===== src/rtl/computer_player.sv =====
// Automated Tug of War opponent: an LFSR compared against a difficulty threshold yields one-cycle presses.
// Optional macro COMPUTER_PLAYER_COUNT_EN adds an 8-bit saturating press_count output.
module computer_player #(
  parameter int LFSR_W       = 10,
  parameter int TICK_DIV     = 16,
  parameter int COOLDOWN_CYC = 4
) (
  input  logic              clk,
  input  logic              reset,
  input  logic              enable,
  input  logic [LFSR_W-1:0] difficulty,
  output logic              press,
  output logic              busy,
`ifdef COMPUTER_PLAYER_COUNT_EN
  output logic [7:0]        press_count,
`endif
  output logic [LFSR_W-1:0] lfsr_q
);

  localparam int TW = (TICK_DIV > 1) ? $clog2(TICK_DIV) : 1;
  localparam int CW = (COOLDOWN_CYC > 1) ? $clog2(COOLDOWN_CYC) : 1;
  localparam logic [TW-1:0] TICK_LAST = TW'(TICK_DIV - 1);
  localparam logic [CW-1:0] COOL_LOAD = CW'(COOLDOWN_CYC - 1);

  typedef enum logic [1:0] {IDLE, PRESS, COOLDOWN} state_t;

  state_t            state;
  logic [TW-1:0]     cnt;
  logic [CW-1:0]     cool;
  logic              tick;
  logic [LFSR_W-1:0] lfsr_next;

  assign tick = enable && (cnt == TICK_LAST);

  // The all-zero lock-up state is recovered to 1 in case it is ever reached.
  always_comb begin
    lfsr_next = {lfsr_q[LFSR_W-2:0], lfsr_q[LFSR_W-1] ^ lfsr_q[LFSR_W-4]};
    if (lfsr_q == '0) lfsr_next = {{(LFSR_W-1){1'b0}}, 1'b1};
  end

  always_ff @(posedge clk or posedge reset) begin
    if (reset) begin
      lfsr_q <= {{(LFSR_W-1){1'b0}}, 1'b1};
      cnt    <= '0;
      cool   <= '0;
      state  <= IDLE;
      press  <= 1'b0;
      busy   <= 1'b0;
    end else begin
      if (enable) begin
        lfsr_q <= lfsr_next;
        cnt    <= (cnt == TICK_LAST) ? '0 : cnt + 1'b1;
      end else begin
        cnt <= '0;
      end

      if (!enable) begin
        state <= IDLE;
        press <= 1'b0;
        busy  <= 1'b0;
      end else begin
        case (state)
          IDLE: begin
            press <= 1'b0;
            busy  <= 1'b0;
            if (tick && (lfsr_q < difficulty)) begin
              state <= PRESS;
              press <= 1'b1;
              busy  <= 1'b1;
            end
          end
          PRESS: begin
            state <= COOLDOWN;
            cool  <= COOL_LOAD;
            press <= 1'b0;
            busy  <= 1'b1;
          end
          COOLDOWN: begin
            press <= 1'b0;
            if (cool == '0) begin
              state <= IDLE;
              busy  <= 1'b0;
            end else begin
              cool <= cool - 1'b1;
              busy <= 1'b1;
            end
          end
          default: begin
            state <= IDLE;
            press <= 1'b0;
            busy  <= 1'b0;
          end
        endcase
      end
    end
  end

`ifdef COMPUTER_PLAYER_COUNT_EN
  // Counts completed press cycles even if enable dropped during the press.
  always_ff @(posedge clk or posedge reset) begin
    if (reset) begin
      press_count <= '0;
    end else if (press && (press_count != 8'hFF)) begin
      press_count <= press_count + 8'd1;
    end
  end
`endif

endmodule


===== config.mk =====
export PLATFORM = asap7
export DESIGN_NAME = computer_player
export DESIGN_NICKNAME = d
export VERILOG_FILES = /design/src/rtl/computer_player.sv
export SDC_FILE = /design/constraint.sdc
export NUM_CORES = 1
export LEC_CHECK = 0
export BUFFER_PORTS_ARGS = -buffer_cell BUFx2_ASAP7_75t_R
export CORE_ASPECT_RATIO = 0.8
export CORE_MARGIN = 1
export CORE_UTILIZATION = 50
export CORNER = TC
export CTS_CLUSTER_SIZE = 16
export DETAILED_ROUTE_END_ITERATION = 6
export GPL_ROUTABILITY_DRIVEN = 1
export PLACE_DENSITY = 0.74
export SYNTH_ARGS = -nofsm -noshare
export SYNTH_HDL_FRONTEND = slang
export SYNTH_SLANG_ARGS = --single-unit

===== constraint.sdc =====
# times in ps, capacitances in fF
create_clock -name clk -period 670 [get_ports clk]
set_clock_uncertainty 20 [all_clocks]
set_input_delay 33.5 -clock clk [delete_from_list [all_inputs] [get_ports clk]]
set_output_delay 33.5 -clock clk [all_outputs]
set_load 2 [all_outputs]

After elaboration in Yosys (flattened, before gate mapping)
Cells that the tools add are included.
W data, S select, Z words.
{"block": "totals", "register_bits": 20, "in_bits": 13, "output_inout_bits": 12, "word_cells": 39}
{"block": "classes", "add_sub_neg": 2, "order_cmp": 1, "n_eq_ne": 6, "n_mux": 15, "bitwise_logic": 1, "reduce_logical": 8}
{"op": "$logic_not A10 Y1", "count": 1}
{"op": "$lt A10 B10 Y1", "count": 1}
{"op": "$mux W10", "count": 1}
{"op": "$mux W2", "count": 4}
{"op": "$mux W4", "count": 2}
{"op": "$ne A3 B3 Y1 const B", "count": 2}
{"op": "$pmux W2 S3", "count": 1}
{"op": "$mux W1", "count": 5}
{"op": "$add A4 B1 Y4 const B", "count": 1}
{"op": "$eq A4 B4 Y1 const B", "count": 1}
{"op": "$logic_not A2 Y1", "count": 2}
{"op": "$pmux W2 S2", "count": 1}
{"op": "$pmux W1 S3", "count": 1}
{"op": "$reduce_and A3 Y1", "count": 1}
{"op": "$eq A2 B1 Y1 const B", "count": 1}
{"op": "$eq A2 B2 Y1 const B", "count": 1}
{"op": "$logic_and A1 B1 Y1", "count": 2}
{"op": "$ne A2 B2 Y1 const B", "count": 1}
{"op": "$reduce_and A2 Y1", "count": 1}
{"op": "$reduce_bool A2 Y1", "count": 1}
{"op": "$sub A2 B1 Y2 const B", "count": 1}
{"op": "$xor A1 B1 Y1", "count": 1}

Depth between registers and ports, before layout
Gate-level depths: netlist of the first run.
{"block": "logic_depth", "depth_word": 6, "ltp_mapped": 7, "mapped_depth_nobuf": 5}

Worst setup path before layout of the first run
No wires, ideal clock.
{"block": "synth_path", "kind": "register to register", "start": "reg cnt[0]", "end": "reg busy", "setup_time_ps": 18.6, "t_arrival_ps": 235.9, "required_ps": 631.4, "setup_slack_ps": 395.5, "stages_incl_launch_ff": 7, "n_path_buf": 1, "synth_period_minus_slack_ps": 274.5, "cell_sequence": "DFFASRHQNx1 -> OR3x1 -> OR5x1 -> AOI21x1 -> OA211x2 -> BUFx6f -> OR2x6"}
{"block": "synth_via", "elab_chain_cells": 6}
{"item": "start, declared", "line": "28", "rtl": "logic [TW-1:0] cnt;"}
{"item": "start signal, assigned", "line": "52", "rtl": "cnt <= (cnt == TICK_LAST) ? '0 : cnt + 1'b1;"}
{"item": "$eq A4 B4 Y1", "line": "33", "rtl": "assign tick = enable && (cnt == TICK_LAST);"}
{"item": "$logic_and A1 B1 Y1", "line": "33"}
{"item": "$logic_and A1 B1 Y1", "line": "66", "rtl": "if (tick && (lfsr_q < difficulty)) begin"}
{"item": "$mux W1", "line": "66"}
{"item": "$pmux W1 S3", "line": "62", "rtl": "case (state)"}
{"item": "$mux W1", "line": "57", "rtl": "if (!enable) begin"}
{"item": "end signal, assigned", "line": "60", "rtl": "busy <= 1'b0;"}
{"item": "end signal, assigned", "line": "65", "rtl": "busy <= 1'b0;"}
{"item": "end signal, assigned", "line": "69", "rtl": "busy <= 1'b1;"}
{"item": "end, declared", "line": "13", "rtl": "output logic busy,"}
Every way passes these cells.
A chain may end at the register's enable or synchronous reset.

Worst setup path after layout of the first run
Same ends and word-level chain as after synthesis.

==> flow_metrics.py, run 1 <==
metrics = {
    "cts": {
        "cts_tree": "done",
        "post-cts-setup-buffer-count": 0,
        "clock_path_buffers": 2,
        "h-tree-depth": 1,
        "cts_root_buffer": "BUFx2",
        "cts-resized-gates": 0,
        "clock-sinks": 20,
        "postCtsHoldBufs": 0,
        "cts-buffers-inserted": 3,
        "clock_latency_ps": 47,
        "clkTransAtPathRegs_ps": 35,
    },
    "synthesis": {
        "synth_top_flop_cell": "DFFASRHQNx1",
        "yosys.area_share.xor_xnor": 0.0386,
        "avgSynthCellArea_um2": 0.139,
        "synth-adder-area-share": 0.0158,
        "synth.top_cell.area_share": 0.456,
        "synth_compound_area_frac": 0.188,
        "yosys.area_share.simple": 0.188,
        "yosysTopAreaCell": "DFFASRHQNx1",
        "synth.distinct_cells": 26,
        "ys_ff_latch": 20,
        "ys_seq_area_frac": 0.456,
        "syn_area_um2": 16.6,
        "yosys-top-cells-area": "DFFASRHQNx1 46%, OA21x2 6.1%, NAND2x1 5.8%",
        "synthCells": 120,
        "yosysWarnings": 1,
        "synth_comb_area_leader": "simple AND/OR/NAND/NOR gates",
        "async_flop_share": 1.00,
    },
    "worst_setup_path": {
        "regToRegStartpoint": "cnt[0]",
        "setup.worst_path.start": "cnt[0]",
        "endpoint_kind": "flop",
        "worst_ep_arrival_time_ps": 289,
        "crit_required_ps": 682,
        "r2r_slack_ps": 393,
        "worstPathMaxFanout": 4,
        "crit_path_start_kind": "flop",
        "critPathKind": "reg2reg",
    },
    "grt": {
        "grt_use_total": 0.0631,
        "grt_start_max_net_pins": 28,
        "grt_pass1_wl_um": 474,
        "overflow": 0,
        "grt_pass1_vias": 1110,
    },
    "detailed_routing": {
        "m3_length_um": 141,
        "ant_nets": 0,
        "wire_per_inst_um": 1.45,
        "dr_wl_m4_um": 25,
        "drt_pass1_iterations": 4,
        "drc": 0,
        "detail_route.iter0.violations": 3,
        "wl_m2_um": 99,
        "routed_wl_um": 276,
        "route.vias.total": 1127,
        "vias_per_cell": 5.93,
    },
    "place": {
        "place_congestion": 0.477,
        "portBuffers": 24,
        "place_hpwl_um": 221,
    },
    "final_layout": {
        "drive_gt1_frac": 0.377,
        "areaGrowthSynthToFinish_pct": 18.1,
        "finalNetCount": 168,
        "fill_cells": 181,
        "multi_input_area_um2": 7.14,
        "num_antenna_cells": 0,
        "seq_area_um2": 7.58,
    },
    "hold_path": {
        "hold_class": "in2async",
    },
    "run_status": {
        "status": "completed",
    },
    "pwr": {
        "ir_drop_mv": 1.24,
        "leakage_nw": 13.2,
        "power.density_nw_per_um2": 4260,
    },
    "run": {
        "maxCapViolCount": 0,
    },
    "floorplan": {
        "start_util": 0.537,
        "die_y_um": 7.16,
        "die_x_um": 8.45,
        "fp.dieArea_um2": 60.4,
        "core_region_area_um2": 31.0,
        "num_rows": 18,
        "pin_count": 25,
    },
    "sta": {
        "max_slew_margin": 0.471,
        "rsz0062_at_grt": "false",
        "finalMaxSlewViolations": 0,
        "worst_pin_slew_ps": 169,
        "fin_crit_sh": 0.413,
        "whs_ps": 1.54,
        "fin_setup_tns_ps": 0,
        "fmax_mhz": 3620,
        "fin_crit_ps": 277,
        "setup_violations": 0,
        "hold_viol_final": 0,
    },
}
synthesized netlist by cell type, types with 2 or more instances:
master	n
AND3x1	4
DFFASRHQNx1	20
BUFx2	12
OR2x2	2
OA21x2	10
AOI21x1	2
AO22x1	2
AO21x1	4
OR3x1	5
XOR2x2	4
NAND2x1	11
AND2x2	5
INVx1	19
OA211x2	6
MAJx2	2
OAI21x1	2
worst max-delay path, cell delays in order, from the launching register on:
cell and delay [ps]:
DFFASRHQNx1 79, OR3x1 44, OR5x1 52, AOI21x1 16, OA211x2 30, OR2x6 21
area by class of cell:
type                       instances  share of cell area
clock buffer                       4              0.0201
inverter                          19              0.0423
multi-input combinational         67               0.364
sequential                        20               0.386
tap                               36              0.0535
tie                               20              0.0446
timing repair buffer              24              0.0892
path summary, 6_finish.rpt:
check                      cells past startpoint   endpoint
setup reg to reg                               5       busy
hold reg to reg                                1    cool[1]
hold / removal                                 2   state[1]
min in group clk                               2     cnt[2]
max in group asynchronous                      2  lfsr_q[0]
setup / recovery                               5       busy
layout by cell type (no fill, tap or decap), drive strengths merged, types with 2 or more instances in the layout:
| master | n |
|---|---|
| AND2 | 5 |
| AND3 | 4 |
| AO21 | 4 |
| AO22 | 2 |
| AOI21 | 2 |
| BUF | 28 |
| DFFASRHQN | 20 |
| INV | 19 |
| MAJ | 2 |
| NAND2 | 11 |
| OA21 | 10 |
| OA211 | 6 |
| OAI21 | 2 |
| OR2 | 3 |
| OR3 | 5 |
| TIEHI | 20 |
| XOR2 | 4 |
per-layer routing:
metal / global-route usage / part of all wire
M2: 0.135 / 0.36
M5: 0.0185 / 0.033
M3: 0.130 / 0.51
M7: 0 / 0
M6: 0 / 0
M4: 0.0255 / 0.091
per-stage QoR:
step,util,cell area (um2),total power [mW],setup slack (ps),std cells
4_1_cts,0.634,19.6,0.0840,395,190
3_5_place_dp,0.621,19.2,0.0642,394,186
5_1_grt,0.634,19.6,0.0866,390,190
3_3_place_gp,0.621,19.2,0.0639,398,186
6_report,0.634,19.6,0.0836,393,190
2_1_floorplan,-,17.5,0.0599,396,139
cell families (layout without fill, tap and decap cells):
kind of cell	after synthesis	count (layout)
xor+xnor	4	4
buf+inv	32	47
fa+ha+maj	2	2
simple gates	33	33
other cells	1	20
flops	20	20
compound gates	28	28
power breakdown:
part / total [mW] / internal [mW] / switching, mW / leakage (nW)
clock network: 0.0205 / 0.00962 / 0.0109 / 0.443
logic: 0.0255 / 0.0132 / 0.0122 / 9.37
registers: 0.0376 / 0.0318 / 0.00587 / 3.41
total: 0.0836 / 0.0546 / 0.0290 / 13.2
flip-flops by register name, summed over array words and instances (netlist names):
signal  count
busy        1
cnt         4
cool        2
lfsr_q     10
press       1
state       2
Power figures use the tool's default switching activity.
==> run 2: changes to the inputs <==
CORE_UTILIZATION = 49   (was 50)
PLACE_DENSITY = 0.76   (was 0.74)
clock period = 220 ps   (was 670 ps; I/O delays follow)
==> flow_metrics.py, run 2 (synthesis results as in run 1) <==
metrics = {
    "sta": {
        "fin_crit_ps": 262,
        "fin_setup_tns_ps": -135,
        "rsz0062_at_grt": "true",
        "setup_violations": 6,
        "hold_viol_final": 0,
        "max_slew_margin": 0.818,
        "fin_ws_ps": -42.4,
        "finalMaxSlewViolations": 0,
        "fin_crit_sh": 1.19,
        "worst_pin_slew_ps": 58.2,
        "fmax_mhz": 3810,
    },
    "floorplan": {
        "pin_count": 25,
        "core_region_area_um2": 31.5,
        "start_util": 0.528,
        "fp.dieArea_um2": 61.4,
        "num_rows": 18,
        "die_y_um": 7.21,
        "die_x_um": 8.51,
    },
    "worst_setup_path": {
        "crit_path_start_kind": "flop",
        "crit_family": "flip-flops",
        "worst_ep_arrival_time_ps": 273,
        "rr_worst_depth": 5,
        "path_cells": "XOR2x2, OA211x2, AOI21x1, OA211x2, OR2x6",
        "slowest_delay_ps": 85,
        "endpoint_kind": "flop",
        "crit_slowest_cell": "DFFASRHQNx1",
        "crit_top_cell": "OA211x2",
        "crit_cells": 5,
        "critPathKind": "reg2reg",
        "crit_required_ps": 230,
        "cp_num_buf_inv": 0,
        "r2r_slack_ps": -42,
        "worstPathMaxFanout": 5,
    },
    "final_layout": {
        "largest_reg_flops": 10,
        "num_antenna_cells": 0,
        "top_regs": "lfsr_q (10), cnt (4)",
        "drive_gt1_frac": 0.508,
        "final_common_cell": "BUFx2",
        "most-common-layout-cells": "27 x BUFx2, 21 x BUFx3, 20 x DFFASRHQNx1, 20 x TIEHIx1, 14 x INVx1",
        "top_register": "lfsr_q",
        "finalNetCount": 199,
        "areaGrowthSynthToFinish_pct": 38.7,
        "finalNonFillerCells": 221,
    },
    "detailed_routing": {
        "routed_wl_um": 318,
        "ant_nets": 0,
        "detail_route.iter0.violations": 16,
        "drt_pass1_iterations": 3,
        "drc": 0,
        "route.vias.total": 1196,
        "vias_per_cell": 5.41,
        "wire_per_inst_um": 1.44,
    },
    "run": {
        "maxCapViolCount": 0,
    },
    "cts": {
        "clock_latency_ps": 46,
        "clock_path_buffers": 2,
        "clock-sinks": 20,
        "cts_tree": "done",
        "cts-buffers-inserted": 3,
        "h-tree-depth": 1,
        "cts_root_buffer": "BUFx2",
        "clkTransAtPathRegs_ps": 33,
    },
    "pwr": {
        "power.clock.fraction": 0.203,
        "p_comb_frac": 0.436,
        "seq_power_share": 0.361,
        "ir_drop_mv": 4.24,
        "leakage_nw": 18.8,
        "p_sw_mw": 0.0985,
        "sw_frac_of_total": 0.328,
        "total_power_mw": 0.301,
        "power.density_nw_per_um2": 13000,
        "intPower_mw": 0.202,
    },
    "grt": {
        "grt_pass1_vias": 1223,
        "grt_pass1_wl_um": 525,
        "grt_start_max_net_pins": 27,
        "overflow": 0,
        "grt_use_total": 0.0695,
    },
    "place": {
        "portBuffers": 24,
        "place_hpwl_um": 251,
        "place_inst": 206,
        "place_congestion": 0.501,
    },
    "hold_path": {
        "hold_depth": 4,
        "hold_class": "in2reg",
    },
    "run_status": {
        "violations": "negative setup slack",
        "status": "finished, violations left",
    },
}
run 2: final cells by class:
type | count | area, um2
Multi-Input combinational cell | 67 | 7.14
Tie cell | 20 | 0.875
Timing Repair Buffer | 55 | 5.04
Sequential cell | 20 | 7.58
Fill cell | 160 | 8.44
Inverter | 19 | 0.962
Clock buffer | 4 | 0.394
Tap cell | 36 | 1.05
run 2: power groups by stage:
stage / clock [mW] / combinational [mW] / sequential (mW)
after floorplan: 0 / 0.0678 / 0.115
after global placement: 0 / 0.107 / 0.111
after detailed placement: 0 / 0.108 / 0.112
after CTS: 0.0615 / 0.117 / 0.109
after global routing: 0.0646 / 0.137 / 0.109
final: 0.0611 / 0.131 / 0.109
run 2: worst reg2reg max path, stage by stage, from the launching register on:
cell	delay, ps
DFFASRHQNx1	85
XOR2x2	36
OA211x2	39
AOI21x1	15
OA211x2	31
OR2x6	21
run 2: worst paths after layout:
kind / to / start
max in group asynchronous: lfsr_q[0] / reset
min in group asynchronous: state[0] / reset
hold reg to reg: cool[1] / cool[1]
hold / removal: press / difficulty[7]
setup reg to reg: busy / lfsr_q[8]
setup / recovery: busy / lfsr_q[8]
run 2: routing by layer:
metal,part of all wire,wire [um],global-route usage,vias up
M7,0,0,0,-
M6,0,0,0,0
M5,0.047,15,0.0184,0
M4,0.12,38,0.0316,13
M3,0.49,155,0.145,64
M2,0.34,109,0.145,625
M1,-,-,-,494
run 2: stage by stage:
step                      setup WS (ps)  instance area (um2)   util  hold slack, ps
after floorplan                   -52.2                 17.5      -            10.3
after global placement            -32.9                 21.0  0.668            6.86
after detailed placement          -37.4                 21.0  0.668            7.18
after CTS                         -41.7                 22.2  0.705            4.10
after global routing              -47.0                 23.1  0.732            5.87
final                             -42.4                 23.1  0.732            5.83
run 2: repair_timing:
item,CTS,global route
hold buffers,6,0
setup endpoints to repair,9,10
resized for setup,11,14
pin swaps,4,1
endpoints found under the hold margin,34,0
setup buffers,1,5
==> run 3: changes to the inputs <==
GPL_TIMING_DRIVEN = 1   (was unset)
clock period = 230 ps   (was 220 ps; I/O delays follow)
==> flow_metrics.py, run 3 (synthesis results as in run 1) <==
metrics = {
    "place": {
        "place_congestion": 0.487,
        "place_area_um2": 20.9,
        "place_hpwl_um": 244,
        "place_inst": 205,
        "portBuffers": 24,
    },
    "final_layout": {
        "fin_area_um2": 21.8,
        "drive_gt1_frac": 0.478,
        "largest_reg_flops": 10,
        "most-common-layout-cells": "31 x BUFx2, 21 x BUFx3, 20 x DFFASRHQNx1, 20 x TIEHIx1, 17 x INVx1",
        "num_antenna_cells": 0,
        "areaGrowthSynthToFinish_pct": 31.4,
        "finalNetCount": 194,
        "seq_area_um2": 7.58,
        "top_regs": "lfsr_q (10), cnt (4)",
        "finalNonFillerCells": 216,
        "multi_input_area_um2": 7.14,
        "top_register": "lfsr_q",
        "fill_cells": 169,
        "final_common_cell": "BUFx2",
    },
    "floorplan": {
        "die_y_um": 7.21,
        "core_region_area_um2": 31.5,
        "fp.dieArea_um2": 61.4,
        "start_util": 0.528,
        "num_rows": 18,
        "pin_count": 25,
        "die_x_um": 8.51,
    },
    "detailed_routing": {
        "wire_per_inst_um": 1.40,
        "detail_route.iter0.violations": 9,
        "route.vias.total": 1232,
        "drt_pass1_iterations": 2,
        "vias_per_cell": 5.70,
        "drc": 0,
        "routed_wl_um": 302,
        "ant_nets": 0,
    },
    "worst_setup_path": {
        "worstPathMaxFanout": 5,
        "crit_required_ps": 243,
        "worst_ep_arrival_time_ps": 269,
        "endpoint_kind": "flop",
        "critPathKind": "reg2reg",
        "crit_path_start_kind": "flop",
        "rr_worst_depth": 5,
    },
    "sta": {
        "fin_ws_ps": -26.9,
        "rsz0062_at_grt": "true",
        "setup_violations": 4,
        "worst_pin_slew_ps": 77.3,
        "max_slew_margin": 0.758,
        "finalMaxSlewViolations": 0,
        "hold_viol_final": 0,
        "fmax_mhz": 3890,
        "fin_crit_sh": 1.12,
        "fin_crit_ps": 257,
    },
    "pwr": {
        "power.density_nw_per_um2": 11800,
        "ir_drop_mv": 3.57,
        "leakage_nw": 16.5,
    },
    "run": {
        "maxCapViolCount": 0,
    },
    "run_status": {
        "violations": "negative setup slack",
        "status": "finished, violations left",
    },
    "grt": {
        "grt_pass1_vias": 1265,
        "grt_start_max_net_pins": 27,
        "overflow": 0,
        "grt_pass1_wl_um": 516,
        "grt_use_total": 0.0675,
    },
    "cts": {
        "cts-buffers-inserted": 3,
        "cts_tree": "done",
        "h-tree-depth": 1,
        "clock_path_buffers": 2,
        "clkTransAtPathRegs_ps": 36,
        "clock-sinks": 20,
        "cts_root_buffer": "BUFx2",
        "clock_latency_ps": 47,
    },
    "hold_path": {
        "hold_class": "in2reg",
        "hold_depth": 4,
    },
}
[run 3: cell types whose count changed in the layout (fill, tap and decap cells not counted)]
cell    previous run  this run
BUFx8              1         0
INVx3              0         2
INVx4              2         0
INVx1             14        17
BUFx6f            10         1
BUFx2             27        31
INVx2              3         1
[run 3: layout make-up]
cell class / instances / share of cell area
repair buffers: 50 / 0.184
well taps: 36 / 0.0481
clock inverters: 1 / 0.00334
multi-input cells: 67 / 0.327
inverters: 19 / 0.0401
tie cells: 20 / 0.0401
flip-flops and latches: 20 / 0.347
clock buffers: 3 / 0.0100
[run 3: layer usage]
layer | global-route usage | wire (um)
M6 | 0 | 0
M5 | 0.0162 | 9
M3 | 0.143 | 150
M4 | 0.0323 | 37
M2 | 0.138 | 104
M7 | 0 | 0
[run 3: worst max-delay path: stages, from the launching register on]
cell	delay, ps
DFFASRHQNx1	82
XOR2x2	35
OA211x2	38
NAND2x1	15
OA211x2	31
OR2x6	21
[run 3: timing repair]
item | CTS | global route
resized for setup | 0 | 6
hold buffers | 6 | 0
pin swaps | 4 | 4
setup buffers | 0 | 2
hold endpoints to repair | 23 | 0
endpoints found under the setup margin | 4 | 6
[run 3: worst paths after layout]
check                      slack [ps]        end          start
max                               -27       busy      lfsr_q[8]
min                                 2      press  difficulty[7]
max reg2reg                       -27       busy      lfsr_q[8]
min reg2reg                        44    cool[1]        cool[1]
max in group asynchronous         141  lfsr_q[0]          reset
min in group asynchronous          13       busy          reset
[run 3: through the flow]
step	power, mW	setup WS [ps]	hold slack [ps]	setup TNS (ps)	utilization
after detailed placement	0.206	-26.2	8.15	-57.7	0.663
after floorplan	0.174	-42.2	10.8	-83.0	-
after global routing	0.267	-33.5	1.14	-79.8	0.694
after CTS	0.254	-29.2	1.90	-66.9	0.687
after global placement	0.205	-22.1	7.54	-43.6	0.663
final	0.258	-26.9	2.28	-54.9	0.694
[run 3: power breakdown]
part           switching [mW]  internal (mW)
registers              0.0111         0.0924
clock network          0.0329         0.0154
logic                  0.0478         0.0583
total                  0.0918          0.166
